==> config.mk <==
export PLATFORM = asap7
export DESIGN_NAME = pal_cfg_loader
export DESIGN_NICKNAME = d
export VERILOG_FILES = /design/src/rtl/pal_cfg_loader.sv
export SDC_FILE = /design/constraint.sdc
export NUM_CORES = 1
export LEC_CHECK = 0
export BUFFER_PORTS_ARGS = -buffer_cell BUFx3_ASAP7_75t_R
export CORE_MARGIN = 2
export CORE_UTILIZATION = 25
export CORNER = BC
export DETAILED_ROUTE_END_ITERATION = 8
export SLEW_MARGIN = 10
export SYNTH_ARGS = -nofsm -noshare
export SYNTH_HDL_FRONTEND = slang
export SYNTH_SLANG_ARGS = --single-unit
==> constraint.sdc <==
# times in ps, capacitances in fF
create_clock -name CLK -period 230 [get_ports CLK]
set_input_delay 11.5 -clock CLK [delete_from_list [all_inputs] [get_ports CLK]]
set_output_delay 11.5 -clock CLK [all_outputs]
set_load 3 [all_outputs]
==> src/rtl/pal_cfg_loader.sv <==
// Serial configuration loader for the PAL fabric: byte-wide bitstream in, LSB-first CLK/CFG pulses out.
// Optional macro PAL_CFG_LOADER_CHECKSUM_EN adds a trailing XOR checksum byte and drives ERR.
//
// state   | meaning
// IDLE    | waiting for START after reset
// FETCH   | DIN_READY high, waiting for the next byte
// SETUP   | present next bit on PAL_CFG with PAL_CLK low
// HIGH    | raise PAL_CLK, consume the bit
// DONE    | all bits shifted, DONE held until START
module pal_cfg_loader #(
    parameter int N = 4,
    parameter int M = 1,
    parameter int P = 3
) (
    input  logic       CLK,
    input  logic       RST,
    input  logic       START,
    input  logic [7:0] DIN,
    input  logic       DIN_VALID,
    output logic       DIN_READY,
    output logic       PAL_CLK,
    output logic       PAL_CFG,
    output logic       BUSY,
    output logic       DONE,
    output logic       ERR
);
    localparam int LEN = 2 * N * P + P * M;
    localparam int CW = ($clog2(LEN + 1) < 3) ? 3 : $clog2(LEN + 1);
    localparam logic [CW-1:0] LAST = CW'(LEN - 1);

    typedef enum logic [2:0] {
        S_IDLE,
        S_FETCH,
        S_SETUP,
        S_HIGH,
        S_DONE
    } state_t;

    state_t state, state_nxt;
    logic [7:0]    shift;
    logic [CW-1:0] bit_cnt;
    logic          pal_clk, pal_cfg, busy, done;
    logic          take, last_bit, restart;

    assign DIN_READY = (state == S_FETCH);
    assign take      = DIN_READY && DIN_VALID;
    assign last_bit  = (bit_cnt == LAST);
    assign restart   = ((state == S_IDLE) || (state == S_DONE)) && START;

`ifdef PAL_CFG_LOADER_CHECKSUM_EN
    localparam bit CHK_EN = 1'b1;
    logic       chk_phase;
    logic [7:0] csum;
    logic       err;

    // Checksum covers every delivered data byte, including bits never shifted out.
    always_ff @(posedge CLK) begin
        if (RST) begin
            chk_phase <= 1'b0;
            csum      <= '0;
            err       <= 1'b0;
        end else if (restart) begin
            chk_phase <= 1'b0;
            csum      <= '0;
            err       <= 1'b0;
        end else if (state == S_HIGH && last_bit) begin
            chk_phase <= 1'b1;
        end else if (take) begin
            if (chk_phase) err <= (DIN != csum);
            else csum <= csum ^ DIN;
        end
    end
    assign ERR = err;
`else
    localparam bit CHK_EN = 1'b0;
    logic chk_phase;
    assign chk_phase = 1'b0;
    assign ERR       = 1'b0;
`endif

    always_comb begin
        state_nxt = state;
        case (state)
            S_IDLE:  if (START) state_nxt = S_FETCH;
            S_FETCH: if (DIN_VALID) state_nxt = chk_phase ? S_DONE : S_SETUP;
            S_SETUP: state_nxt = S_HIGH;
            S_HIGH: begin
                if (last_bit) state_nxt = CHK_EN ? S_FETCH : S_DONE;
                else if (bit_cnt[2:0] == 3'd7) state_nxt = S_FETCH;
                else state_nxt = S_SETUP;
            end
            S_DONE:  if (START) state_nxt = S_FETCH;
            default: state_nxt = S_IDLE;
        endcase
    end

    // Outputs are registered from the current state so PAL_CLK can never glitch.
    always_ff @(posedge CLK) begin
        if (RST) begin
            state   <= S_IDLE;
            shift   <= '0;
            bit_cnt <= '0;
            pal_clk <= 1'b0;
            pal_cfg <= 1'b0;
            busy    <= 1'b0;
            done    <= 1'b0;
        end else begin
            state   <= state_nxt;
            pal_clk <= (state == S_HIGH);
            busy    <= (state != S_IDLE) && (state != S_DONE);
            done    <= (state == S_DONE) && !START;
            if (restart) bit_cnt <= '0;
            if (take && !chk_phase) shift <= DIN;
            if (state == S_SETUP) pal_cfg <= shift[0];
            if (state == S_HIGH) begin
                shift   <= shift >> 1;
                bit_cnt <= bit_cnt + 1'b1;
            end
        end
    end

    assign PAL_CLK = pal_clk;
    assign PAL_CFG = pal_cfg;
    assign BUSY    = busy;
    assign DONE    = done;
endmodule

# Word level (Yosys, flattened, before mapping)
# Cells that the tools add are included.
# op_classes
addsub	1
n_eq_ne	9
n_reduce_logical	13
mux	9
# ops
op	count
7-bit 2-to-1 mux	2
3-bit case mux with 4 select lines	1
5-bit 2-to-1 mux	2
3-bit 2-to-1 mux	3
3-bit by 2-bit == test with 1-bit output, second input constant	2
3-bit == test, second input constant	2
5-bit by 1-bit adder with 5-bit output, second input constant	1
5-bit == test, second input constant	1
1-bit logical AND	4
2-bit nonzero test	2
2-bit OR reduction	2
3-bit by 1-bit == test with 1-bit output, second input constant	1
3-bit logical NOT	1
3-bit inequality test, second input constant	1
3-bit nonzero test	1
2-bit 2-to-1 mux	1
2-bit by 1-bit inequality test with 1-bit output, second input constant	1
2-bit inequality test, second input constant	1
2-bit AND reduction	1
1-bit logical NOT	1
1-bit logical OR	1
# word_totals
elab_cells	40
in_bits	12
reg_bits	20

# Depth between registers and ports, before layout
# Gate-level depths: netlist (run 1).
# logic_depth
ltp_word	5
ltp_mapped	6

# Worst setup path before layout (run 1)
# OpenSTA, ideal clock, no wires.
# synth_path
path_kind	register -> register
from	reg bit_cnt[0]
to	reg bit_cnt[4]
setup_ps	14.8
t_required_ps	215.2
path_buffers	0
stages_incl_launch_ff	5
path_slack_ps	65.1
arrival_time_ps	150.1
path_cell_list	DFFHQNx1 > OR3x2 > OR4x1 > OR4x1 > OAI21x1
# synth_via
elab_chain_cells	2
# synth_rtl
element	line_no	text
from (decl)	41	logic [CW-1:0] bit_cnt;
from (signal assigned)	117	bit_cnt <= bit_cnt + 1'b1;
5-bit by 1-bit adder with 5-bit output	117	
5-bit 2-to-1 mux	115	if (state == S_HIGH) begin
# No other way between the ends.
# A chain may end at the register's enable or synchronous reset.

# Worst setup path in the final report (run 1)
# layout_path
from	reg state[1]
to	reg shift[5]
# layout_via
elab_chain_cells	3
elab_cells_between_ends	5
classes_between	2 x eq/ne; 1 x mux; 2 x reduce/logical
# layout_rtl
element	line_no	text
from (decl)	39	state_t state, state_nxt;
from (signal assigned)	108	state <= state_nxt;
3-bit by 1-bit == test with 1-bit output	45	assign DIN_READY = (state == S_FETCH);
1-bit logical AND	46	assign take = DIN_READY && DIN_VALID;
2-bit nonzero test (no source line)	--	
to (signal assigned)	116	shift <= shift >> 1;
to (decl)	40	logic [7:0] shift;
# Parallel ways exist; a longest one is shown, timed or not.

==> flow_metrics.env, run 1 <==
export IMPL_status="complete, no violations"
export IMPL_finalSetupViolCount=0
export IMPL_async_flop_share_pct=0
export IMPL_dpl_hpwl_um=231
export IMPL_cts_root_buffer="BUFx2"
export IMPL_avgSynthCellArea_um2=0.127
export IMPL_p_seq_share_pct=49.4
export IMPL_pwr_share_clk_pct=19.3
export IMPL_cp_start_kind="flop"
export IMPL_vdd_drop_max_v=0.00256
export IMPL_drive_above_1_share_pct=34.8
export IMPL_cts_htree_levels=1
export IMPL_numCtsBuffers=3
export IMPL_cap_violations=0
export IMPL_rrSetupSlack_ps=39
export IMPL_setup_tns_final_ps=0
export IMPL_regArea_um2=5.83
export IMPL_antennaDiodeCount=0
export IMPL_critical_path_peak_fanout=14
export IMPL_wirelength_um=304
export IMPL_num_fill_cells=276
export IMPL_vias=1112
export IMPL_route_detailed_drc=0
export IMPL_skew_ps=2.32
export IMPL_cts_clk_slew_worst_paths_ps=26
export IMPL_fin_area_um2=18.4
export IMPL_end_kind="flop"
export IMPL_max_freq_ghz=5.25
export IMPL_cts_buffer_depth=2
export IMPL_slew_headroom_pct=78.3
export IMPL_synth_cells=122
export IMPL_power_leakage_uw=0.00985
export IMPL_core_area_um2=58.8
export IMPL_worst_slew_pin_slew_ps=69.5
export IMPL_wirelength_m2_um=119
export IMPL_cts_sinks=20
export IMPL_via_per_inst=5.73
export IMPL_hold_viol_final=0
export IMPL_dieArea_um2=141
export IMPL_p_switching_uw=115
export IMPL_initialDrtViolationCount=40
export IMPL_row_count=28
export IMPL_synth_ff_type="DFFHQNx1"
export IMPL_rsz0062_at_grt="false"
export IMPL_pin_count=18
export IMPL_min_period_ps=191
export IMPL_multi_input_area_um2=7.86
export IMPL_grtUsageTotal_pct=2.70
export IMPL_wl_per_cell_um=1.57
export IMPL_syn_cell_area_um2=15.5
export IMPL_dr_wl_m3_um=143
export IMPL_path_buf_inv=0
export IMPL_cp_required_ps=253
export IMPL_p_comb_share_pct=31.2
export IMPL_synth_top_area_share_pct=37.6
export IMPL_port_buffer_count=16
export IMPL_nets=151
export IMPL_grt_ovfl_total=0
export IMPL_ys_ff_latch=20
export IMPL_grt_pass1_vias=1053
export IMPL_ys_warn_count=1
export IMPL_swShare_pct=31.8
export IMPL_powerDensity_mw_per_mm2=19700
export IMPL_placed_area_um2=17.9
export IMPL_synth_top_area_cell="DFFHQNx1"
export IMPL_cp_slowest_stage_delay_ps=62
export IMPL_grt_max_degree=15
export IMPL_p_int_uw=247
export IMPL_critPathTopFamily="simple AND/OR/NAND/NOR gates"
export IMPL_cts_setup_buffers=0
export IMPL_ys_top_cells_by_area="DFFHQNx1 (38%), AOI211x1 (9.0%), OA211x2 (8.3%)"
export IMPL_cts_tree="built"
export IMPL_fp_dieW_um=11.9
export IMPL_wl_m4_um=14
export IMPL_start_util_pct=26.4
export IMPL_first_pass_iters=2
export IMPL_cp_slowest_cell="DFFHQNx1"
export IMPL_crit_chain="NOR2x2 > NAND2x1 > OA211x2 > AOI211x1"
export IMPL_final_max_slew_viol_count=0
export IMPL_yosysSeqAreaShare_pct=37.6
export IMPL_gp_congestion=0.563
export IMPL_postRouteAntennaNets=0
export IMPL_die_h_um=11.9
export IMPL_critPathKind="reg2reg"
export IMPL_cp_arrival_ps=213
export IMPL_hold_class="in2reg"
export IMPL_syn_num_nets=134
export IMPL_clk_latency_ps=34
export IMPL_syn2layout_area_growth_pct=18.9
export IMPL_synthDistinctLibCells=28
export IMPL_period_share_pct=82.9
export IMPL_grt_first_pass_wirelength_um=495
layout make-up:
type	count	area share, %
inverter	23	5.54
timing repair buffer	20	9.26
multi-input combinational	70	42.6
clock buffer	4	1.82
tap	56	8.86
tie	1	0.237
sequential	20	31.6
layer usage:
layer	vias up	GRT usage [%]	part of all wire [%]
M3	49	4.93	47
M2	592	6.05	39
M6	0	0	0
M1	453	-	-
M5	0	1.66	8.9
M4	18	0.578	4.6
M7	-	0	0
sequential cells by signal (all words and copies together) (netlist names):
| signal | flops |
|---|---|
| BUSY | 1 |
| DONE | 1 |
| PAL_CFG | 1 |
| PAL_CLK | 1 |
| bit_cnt | 5 |
| shift | 8 |
| state | 3 |
power by group through the flow:
stage               Combinational (uW)  Clock (uW)  Sequential [uW]
floorplan                          110           0              174
global placement                   111           0              184
detailed placement                 112           0              185
CTS                                114        71.7              179
global route                       120        75.3              181
finish                             113        70.1              179
logic make-up (layout without fill, tap and decap cells):
logic type	count (synthesis)	count (layout)	share of synthesized area [%]
AO/OA/AOI/OAI	41	41	32.6
buffers and inverters	31	47	11.4
AND/OR/NAND/NOR	28	28	17.0
flip-flops	20	20	37.6
other	1	1	0.282
XOR/XNOR	1	1	1.03
synthesized netlist by cell type, drive strengths merged (2+ instances only):
master  number
AND2         2
AND3         8
AO21        11
AOI211       8
BUF          8
DFFHQN      20
INV         23
NAND2        4
NOR2         6
OA21         4
OA211       11
OAI21        3
OR3          3
OR4          3
through the flow:
stage,util (%),hold WS [ps],instances,setup WS (ps),total power (uW)
6_report,31.3,3.79,194,39.4,363
5_1_grt,31.3,2.29,194,31.0,376
4_1_cts,31.3,3.09,194,41.2,364
3_5_place_dp,30.4,33.1,187,40.1,297
3_3_place_gp,30.4,31.6,187,45.4,295
2_1_floorplan,-,17.6,122,65.1,284
timing repair:
| item | 4_1_cts | 5_1_grt |
|---|---|---|
| endpoints found under the hold margin | 11 | 0 |
| resized for setup | 0 | 0 |
| hold buffers | 3 | 0 |
worst register-to-register path, stage delays in order, from the launching register on:
cell and delay [ps]:
DFFHQNx1 62, NOR2x2 35, NAND2x1 35, OA211x2 36, AOI211x1 11
worst paths after layout:
check / to / startpoint / depth (start not counted)
worst max register to register: shift[5]$_SDFFE_PP0P_ / state[1]$_SDFFE_PP0P_ / 4
worst min register to register: shift[6]$_SDFFE_PP0P_ / shift[6]$_SDFFE_PP0P_ / 1
worst min-delay path: shift[7]$_SDFFE_PP0P_ / DIN_VALID / 3
worst max-delay path: shift[5]$_SDFFE_PP0P_ / state[1]$_SDFFE_PP0P_ / 4
cell usage in the layout (no fill, tap or decap), types with 2 or more instances in the layout:
cell type  count
AND2x2         2
AND3x1         8
AO21x1        10
AOI211x1       8
BUFx2          6
BUFx3         17
DFFHQNx1      20
INVx1         22
NAND2x1        4
NOR2x1         5
OA211x2       11
OA21x2         4
OAI21x1        3
OR3x2          2
OR4x1          3
No activity file was read; power rests on OpenSTA's default activity.
==> inputs of run 2 (changes only) <==
==> constraint.sdc (replaced) <==
# times in ps, capacitances in fF
create_clock -name CLK -period 180 [get_ports CLK]
set_input_delay 9 -clock CLK [delete_from_list [all_inputs] [get_ports CLK]]
set_output_delay 9 -clock CLK [all_outputs]
set_load 3 [all_outputs]
==> run 2 against run 1 <==
Clock skew rose by 0.31 ps. Non-clock buffer count rose by 9. Die area did not move. Via count rose by 2.2%. Flip-flop and latch count did not move. Setup slack got worse by 35 ps. Total power rose by 32%. Cell count rose by 4.6%. Utilization rose by 1.4 points. Clock power rose by 30%. Critical endpoint is now shift[1]$_SDFFE_PP0P_. Largest power group unchanged.
==> flow_metrics.env, run 2 (synthesis gave the netlist of run 1 again) <==
export IMPL_cts_buffer_depth=2
export IMPL_crit_path_start="state[0]$_SDFFE_PP0P_"
export IMPL_wirelength_m2_um=123
export IMPL_clk_latency_ps=35
export IMPL_rrSetupSlack_ps=4
export IMPL_fin_util_pct=32.8
export IMPL_cts_setup_buffers=0
export IMPL_min_period_ps=176
export IMPL_cts_sinks=20
export IMPL_grt_pass1_vias=1071
export IMPL_wirelength_um=299
export IMPL_pin_count=18
export IMPL_regArea_um2=5.85
export IMPL_start_util_pct=26.4
export IMPL_slew_headroom_pct=80.3
export IMPL_end_kind="flop"
export IMPL_initialDrtViolationCount=25
export IMPL_setup_tns_final_ps=0
export IMPL_reg2reg_from="state[0]$_SDFFE_PP0P_"
export IMPL_multi_input_area_um2=7.86
export IMPL_critPathTopFamily="compound AO/OA/AOI/OAI gates"
export IMPL_wl_m4_um=18
export IMPL_cp_arrival_ps=198
export IMPL_drive_above_1_share_pct=39.5
export IMPL_vias=1136
export IMPL_dpl_hpwl_um=230
export IMPL_grt_max_degree=15
export IMPL_grtUsageTotal_pct=2.64
export IMPL_cp_slowest_stage_delay_ps=50
export IMPL_dieArea_um2=141
export IMPL_period_share_pct=97.6
export IMPL_skew_ps=2.63
export IMPL_worst_slew_pin_slew_ps=63.0
export IMPL_hold_viol_final=0
export IMPL_grt_first_pass_wirelength_um=480
export IMPL_largest_reg_flops=8
export IMPL_critical_path_peak_fanout=8
export IMPL_nets=160
export IMPL_final_common_cell="BUFx3"
export IMPL_reg2reg_depth=5
export IMPL_grt_ovfl_total=0
export IMPL_postRouteAntennaNets=0
export IMPL_row_count=28
export IMPL_dr_wl_m3_um=127
export IMPL_fp_dieW_um=11.9
export IMPL_first_pass_iters=2
export IMPL_route_detailed_drc=0
export IMPL_die_h_um=11.9
export IMPL_powerDensity_mw_per_mm2=24800
export IMPL_regMostFlops="shift"
export IMPL_power_leakage_uw=0.0111
export IMPL_min_delay_path_depth=3
export IMPL_cp_start_kind="flop"
export IMPL_antennaDiodeCount=0
export IMPL_hold_class="in2reg"
export IMPL_status="complete, no violations"
export IMPL_timing_rr_end="shift[1]$_SDFFE_PP0P_"
export IMPL_numCtsBuffers=3
export IMPL_cp_required_ps=203
export IMPL_cts_clk_slew_worst_paths_ps=27
export IMPL_via_per_inst=5.60
export IMPL_max_freq_ghz=5.69
export IMPL_cts_root_buffer="BUFx2"
export IMPL_placed_area_um2=18.6
export IMPL_critPathKind="reg2reg"
export IMPL_vdd_drop_max_v=0.00315
export IMPL_path_buf_inv=2
export IMPL_hold_end="bit_cnt[3]$_SDFFE_PP0P_"
export IMPL_cts_tree="built"
export IMPL_worstHoldStart="RST"
export IMPL_cp_slowest_cell="DFFHQNx1"
export IMPL_wl_per_cell_um=1.47
export IMPL_core_area_um2=58.8
export IMPL_cts_htree_levels=1
export IMPL_finalSetupViolCount=0
export IMPL_cp_common_cell="OA211x2"
export IMPL_layout_common_cells="BUFx3 (24), INVx1 (22), DFFHQNx1 (19)"
export IMPL_final_max_slew_viol_count=0
export IMPL_port_buffer_count=16
export IMPL_reg_top3="shift x8, bit_cnt x5, state x3"
export IMPL_crit_chain="BUFx3 > INVx2 > OA211x2 > OA211x2 > AOI211x1"
export IMPL_num_fill_cells=268
export IMPL_fin_area_um2=19.3
export IMPL_gp_congestion=0.573
export IMPL_cap_violations=0
export IMPL_rsz0062_at_grt="false"
export IMPL_syn2layout_area_growth_pct=24.4
run 2: changes by cell type in the layout (fill, tap and decap cells not counted):
cell      before  now
BUFx6f         0    1
BUFx3         17   24
BUFx2          6    7
DFFHQNx1      20   19
DFFHQNx2       0    1
run 2: cell type report:
cell class | count | share of cell area [%]
Inverter | 23 | 5.29
Multi-Input combinational cell | 70 | 40.8
Tap cell | 56 | 8.47
Sequential cell | 20 | 30.3
Tie cell | 1 | 0.227
Clock buffer | 4 | 1.74
Timing Repair Buffer | 29 | 13.2
run 2: tightest hold or removal path: stages:
cell      delay (ps)
BUFx2             10
BUFx3             20
AOI211x1          10
run 2: power by group:
group          leakage [uW]  internal, uW  switching, uW  total (uW)
sequential          0.00331           205           19.7         225
clock              0.000217          36.1           54.8        90.9
combinational       0.00753          86.4           76.5         163
total                0.0111           327            151         478
run 2: worst max-delay path by stage:
stage / to / cells after the start / slack (ps)
finish: shift[1]$_SDFFE_PP0P_ / 5 / 4
floorplan: bit_cnt[4]$_SDFFE_PP0P_ / 4 / 15
CTS: shift[5]$_SDFFE_PP0P_ / 4 / 7
global route: shift[0]$_SDFFE_PP0P_ / 5 / 0.9
global placement: bit_cnt[3]$_SDFFE_PP0P_ / 4 / 14
detailed placement: bit_cnt[3]$_SDFFE_PP0P_ / 4 / 10
run 2: per-layer routing:
| metal | vias up | track usage (%) | share of wire [%] |
|---|---|---|---|
| M1 | 471 | - | - |
| M2 | 582 | 6.07 | 41 |
| M3 | 65 | 4.60 | 42 |
| M4 | 18 | 0.376 | 6.0 |
| M5 | 0 | 1.96 | 10 |
| M6 | 0 | 0 | 0 |
| M7 | - | 0 | 0 |
run 2: repair_timing:
action	4_1_cts	5_1_grt
resized for setup	0	1
endpoints found under the hold margin	11	0
hold buffers	4	0
setup endpoints to repair	0	6
run 2: stage by stage:
| step | hold slack [ps] | power, uW | cells | setup WS, ps |
|---|---|---|---|---|
| floorplan | 15.1 | 363 | 122 | 15.1 |
| global placement | 29.3 | 389 | 195 | 14.1 |
| detailed placement | 30.1 | 390 | 195 | 10.2 |
| CTS | 0.977 | 480 | 203 | 6.75 |
| global route | 2.14 | 493 | 203 | 0.919 |
| finish | 1.27 | 478 | 203 | 4.38 |
==> inputs of run 3 (changes only) <==
--- a/config.mk
+++ b/config.mk
@@ -7,9 +7,11 @@
 export LEC_CHECK = 0
 export BUFFER_PORTS_ARGS = -buffer_cell BUFx3_ASAP7_75t_R
 export CORE_MARGIN = 2
-export CORE_UTILIZATION = 25
+export CORE_UTILIZATION = 56
 export CORNER = BC
 export DETAILED_ROUTE_END_ITERATION = 8
+export GPL_TIMING_DRIVEN = 0
+export PLACE_DENSITY = 0.8
 export SLEW_MARGIN = 10
 export SYNTH_ARGS = -nofsm -noshare
 export SYNTH_HDL_FRONTEND = slang
==> run 3 against run 2 <==
Via count increased by 0.70%. Utilization increased by 40 points. Clock-buffer cell count fell by 1. Die area decreased by 39%. Critical path depth shrank 1. Non-clock buffer count down 2. Cell count decreased by 11%. Combinational power increased by 6%. Flip-flop and latch count did not move. Register-to-register slack gained 2 ps. Sequential power fell by 4%. Critical endpoint is now bit_cnt[4]$_SDFFE_PP0P_. Largest cell class unchanged.
==> flow_metrics.env, run 3 (synthesis gave the netlist of run 1 again) <==
export IMPL_status="complete, no violations"
export IMPL_rsz0062_at_grt="false"
export IMPL_regMostFlops="shift"
export IMPL_numCtsBuffers=3
export IMPL_syn2layout_area_growth_pct=19.1
export IMPL_slew_headroom_pct=86.7
export IMPL_postRouteAntennaNets=0
export IMPL_largest_reg_flops=8
export IMPL_antennaDiodeCount=0
export IMPL_max_freq_ghz=5.76
export IMPL_wl_m4_um=26
export IMPL_cts_htree_levels=1
export IMPL_vias=1144
export IMPL_crit_path_start="bit_cnt[0]$_SDFFE_PP0P_"
export IMPL_min_period_ps=174
export IMPL_final_max_slew_viol_count=0
export IMPL_worstHoldStart="DIN_VALID"
export IMPL_cts_buffer_depth=2
export IMPL_period_share_pct=96.4
export IMPL_route_detailed_drc=0
export IMPL_crit_chain="OR3x2 > OR4x1 > OR4x1 > OAI21x1"
export IMPL_cp_start_kind="flop"
export IMPL_drive_above_1_share_pct=37.9
export IMPL_via_per_inst=6.32
export IMPL_initialDrtViolationCount=43
export IMPL_row_count=18
export IMPL_wirelength_um=295
export IMPL_cp_slowest_cell="DFFHQNx1"
export IMPL_cts_tree="built"
export IMPL_p_seq_share_pct=45.8
export IMPL_num_fill_cells=152
export IMPL_critical_path_peak_fanout=5
export IMPL_fp_dieW_um=9.26
export IMPL_grt_pass1_vias=1099
export IMPL_vdd_drop_max_v=0.0108
export IMPL_pin_count=18
export IMPL_cap_violations=0
export IMPL_reg2reg_depth=4
export IMPL_cts_sinks=20
export IMPL_cts_root_buffer="BUFx2"
export IMPL_dpl_hpwl_um=218
export IMPL_path_buf_inv=0
export IMPL_pwr_share_clk_pct=17.6
export IMPL_die_h_um=9.26
export IMPL_layout_common_cells="INVx1 (22), DFFHQNx1 (20), BUFx3 (17)"
export IMPL_dieArea_um2=85.7
export IMPL_cts_clk_slew_worst_paths_ps=28
export IMPL_wl_per_cell_um=1.63
export IMPL_grt_first_pass_wirelength_um=493
export IMPL_start_util_pct=61.5
export IMPL_swShare_pct=32.5
export IMPL_p_comb_share_pct=36.6
export IMPL_hold_end="shift[7]$_SDFFE_PP0P_"
export IMPL_timing_rr_end="bit_cnt[4]$_SDFFE_PP0P_"
export IMPL_min_delay_path_depth=3
export IMPL_clk_latency_ps=35
export IMPL_first_pass_iters=3
export IMPL_cp_slowest_stage_delay_ps=53
export IMPL_critPathTopFamily="simple AND/OR/NAND/NOR gates"
export IMPL_powerDensity_mw_per_mm2=25600
export IMPL_nets=158
export IMPL_power_leakage_uw=0.0106
export IMPL_p_int_uw=319
export IMPL_worst_slew_pin_slew_ps=42.5
export IMPL_setup_tns_final_ps=0
export IMPL_hold_viol_final=0
export IMPL_core_area_um2=25.2
export IMPL_reg_top3="shift x8, bit_cnt x5, state x3"
export IMPL_cp_required_ps=206
export IMPL_gp_congestion=0.479
export IMPL_rrSetupSlack_ps=6
export IMPL_port_buffer_count=16
export IMPL_grt_max_degree=13
export IMPL_dr_wl_m3_um=135
export IMPL_skew_ps=2.64
export IMPL_finalSetupViolCount=0
export IMPL_grtUsageTotal_pct=4.19
export IMPL_final_common_cell="INVx1"
export IMPL_cp_arrival_ps=200
export IMPL_hold_class="in2reg"
export IMPL_grt_ovfl_total=0
export IMPL_end_kind="flop"
export IMPL_total_power_uw=472
export IMPL_cp_common_cell="OR4x1"
export IMPL_wirelength_m2_um=119
export IMPL_p_switching_uw=153
export IMPL_critPathKind="reg2reg"
export IMPL_reg2reg_from="bit_cnt[0]$_SDFFE_PP0P_"
-- run 3: routing by layer --
metal / part of all wire, % / vias to the layer above / track usage (%)
M1: - / 467 / -
M2: 40 / 601 / 9.29
M4: 8.8 / 10 / 1.44
M6: 0 / 0 / 0
M3: 46 / 66 / 8.05
M7: 0 / - / 0
M5: 4.4 / 0 / 1.60
-- run 3: how the worst max path moves through the flow --
stage | to | slack, ps | cells past startpoint
detailed placement | bit_cnt[4]$_SDFFE_PP0P_ | 9 | 4
CTS | bit_cnt[4]$_SDFFE_PP0P_ | 7 | 4
finish | bit_cnt[4]$_SDFFE_PP0P_ | 6 | 4
global placement | bit_cnt[4]$_SDFFE_PP0P_ | 11 | 4
global route | bit_cnt[4]$_SDFFE_PP0P_ | 2 | 4
floorplan | bit_cnt[4]$_SDFFE_PP0P_ | 15 | 4
-- run 3: through the flow --
stage	instance area (um^2)	setup WS, ps	util (%)	std cells	hold slack [ps]
after global routing	18.5	1.90	73.3	181	1.72
after floorplan	15.5	15.1	-	122	15.1
after global placement	17.9	11.2	71.2	174	30.0
after CTS	18.5	7.02	73.3	181	1.11
final	18.5	6.44	73.3	181	1.69
after detailed placement	17.9	9.06	71.2	174	30.4
-- run 3: cell type report --
| cell class | instances | area [um^2] | share of cell area (%) |
|---|---|---|---|
| buffer | 8 | 0.744 | 4.03 |
| clock buffer | 3 | 0.219 | 1.18 |
| clock inverter | 1 | 0.0729 | 0.395 |
| inverter | 23 | 1.02 | 5.53 |
| multi-input combinational | 70 | 7.86 | 42.6 |
| sequential | 20 | 5.83 | 31.6 |
| tap | 36 | 1.05 | 5.69 |
| tie | 1 | 0.0437 | 0.237 |
| timing repair buffer | 19 | 1.62 | 8.77 |
-- run 3: power by group through the flow --
| stage | clock, uW | sequential [uW] | combinational, uW |
|---|---|---|---|
| final | 82.9 | 216 | 173 |
| after global routing | 87.8 | 217 | 181 |
| after CTS | 84.1 | 216 | 173 |
| after detailed placement | 0 | 223 | 171 |
| after global placement | 0 | 223 | 170 |
| after floorplan | 0 | 222 | 141 |
-- run 3: timing repair --
| item | in CTS | in global routing |
|---|---|---|
| hold endpoints to repair | 4 | 0 |
| resized for setup | 0 | 0 |
| hold buffers | 3 | 0 |
| setup buffers | 0 | 0 |
-- run 3: tightest hold or removal path: stages --
cell    delay [ps]
BUFx3           12
AO32x1          17
AND2x2          13
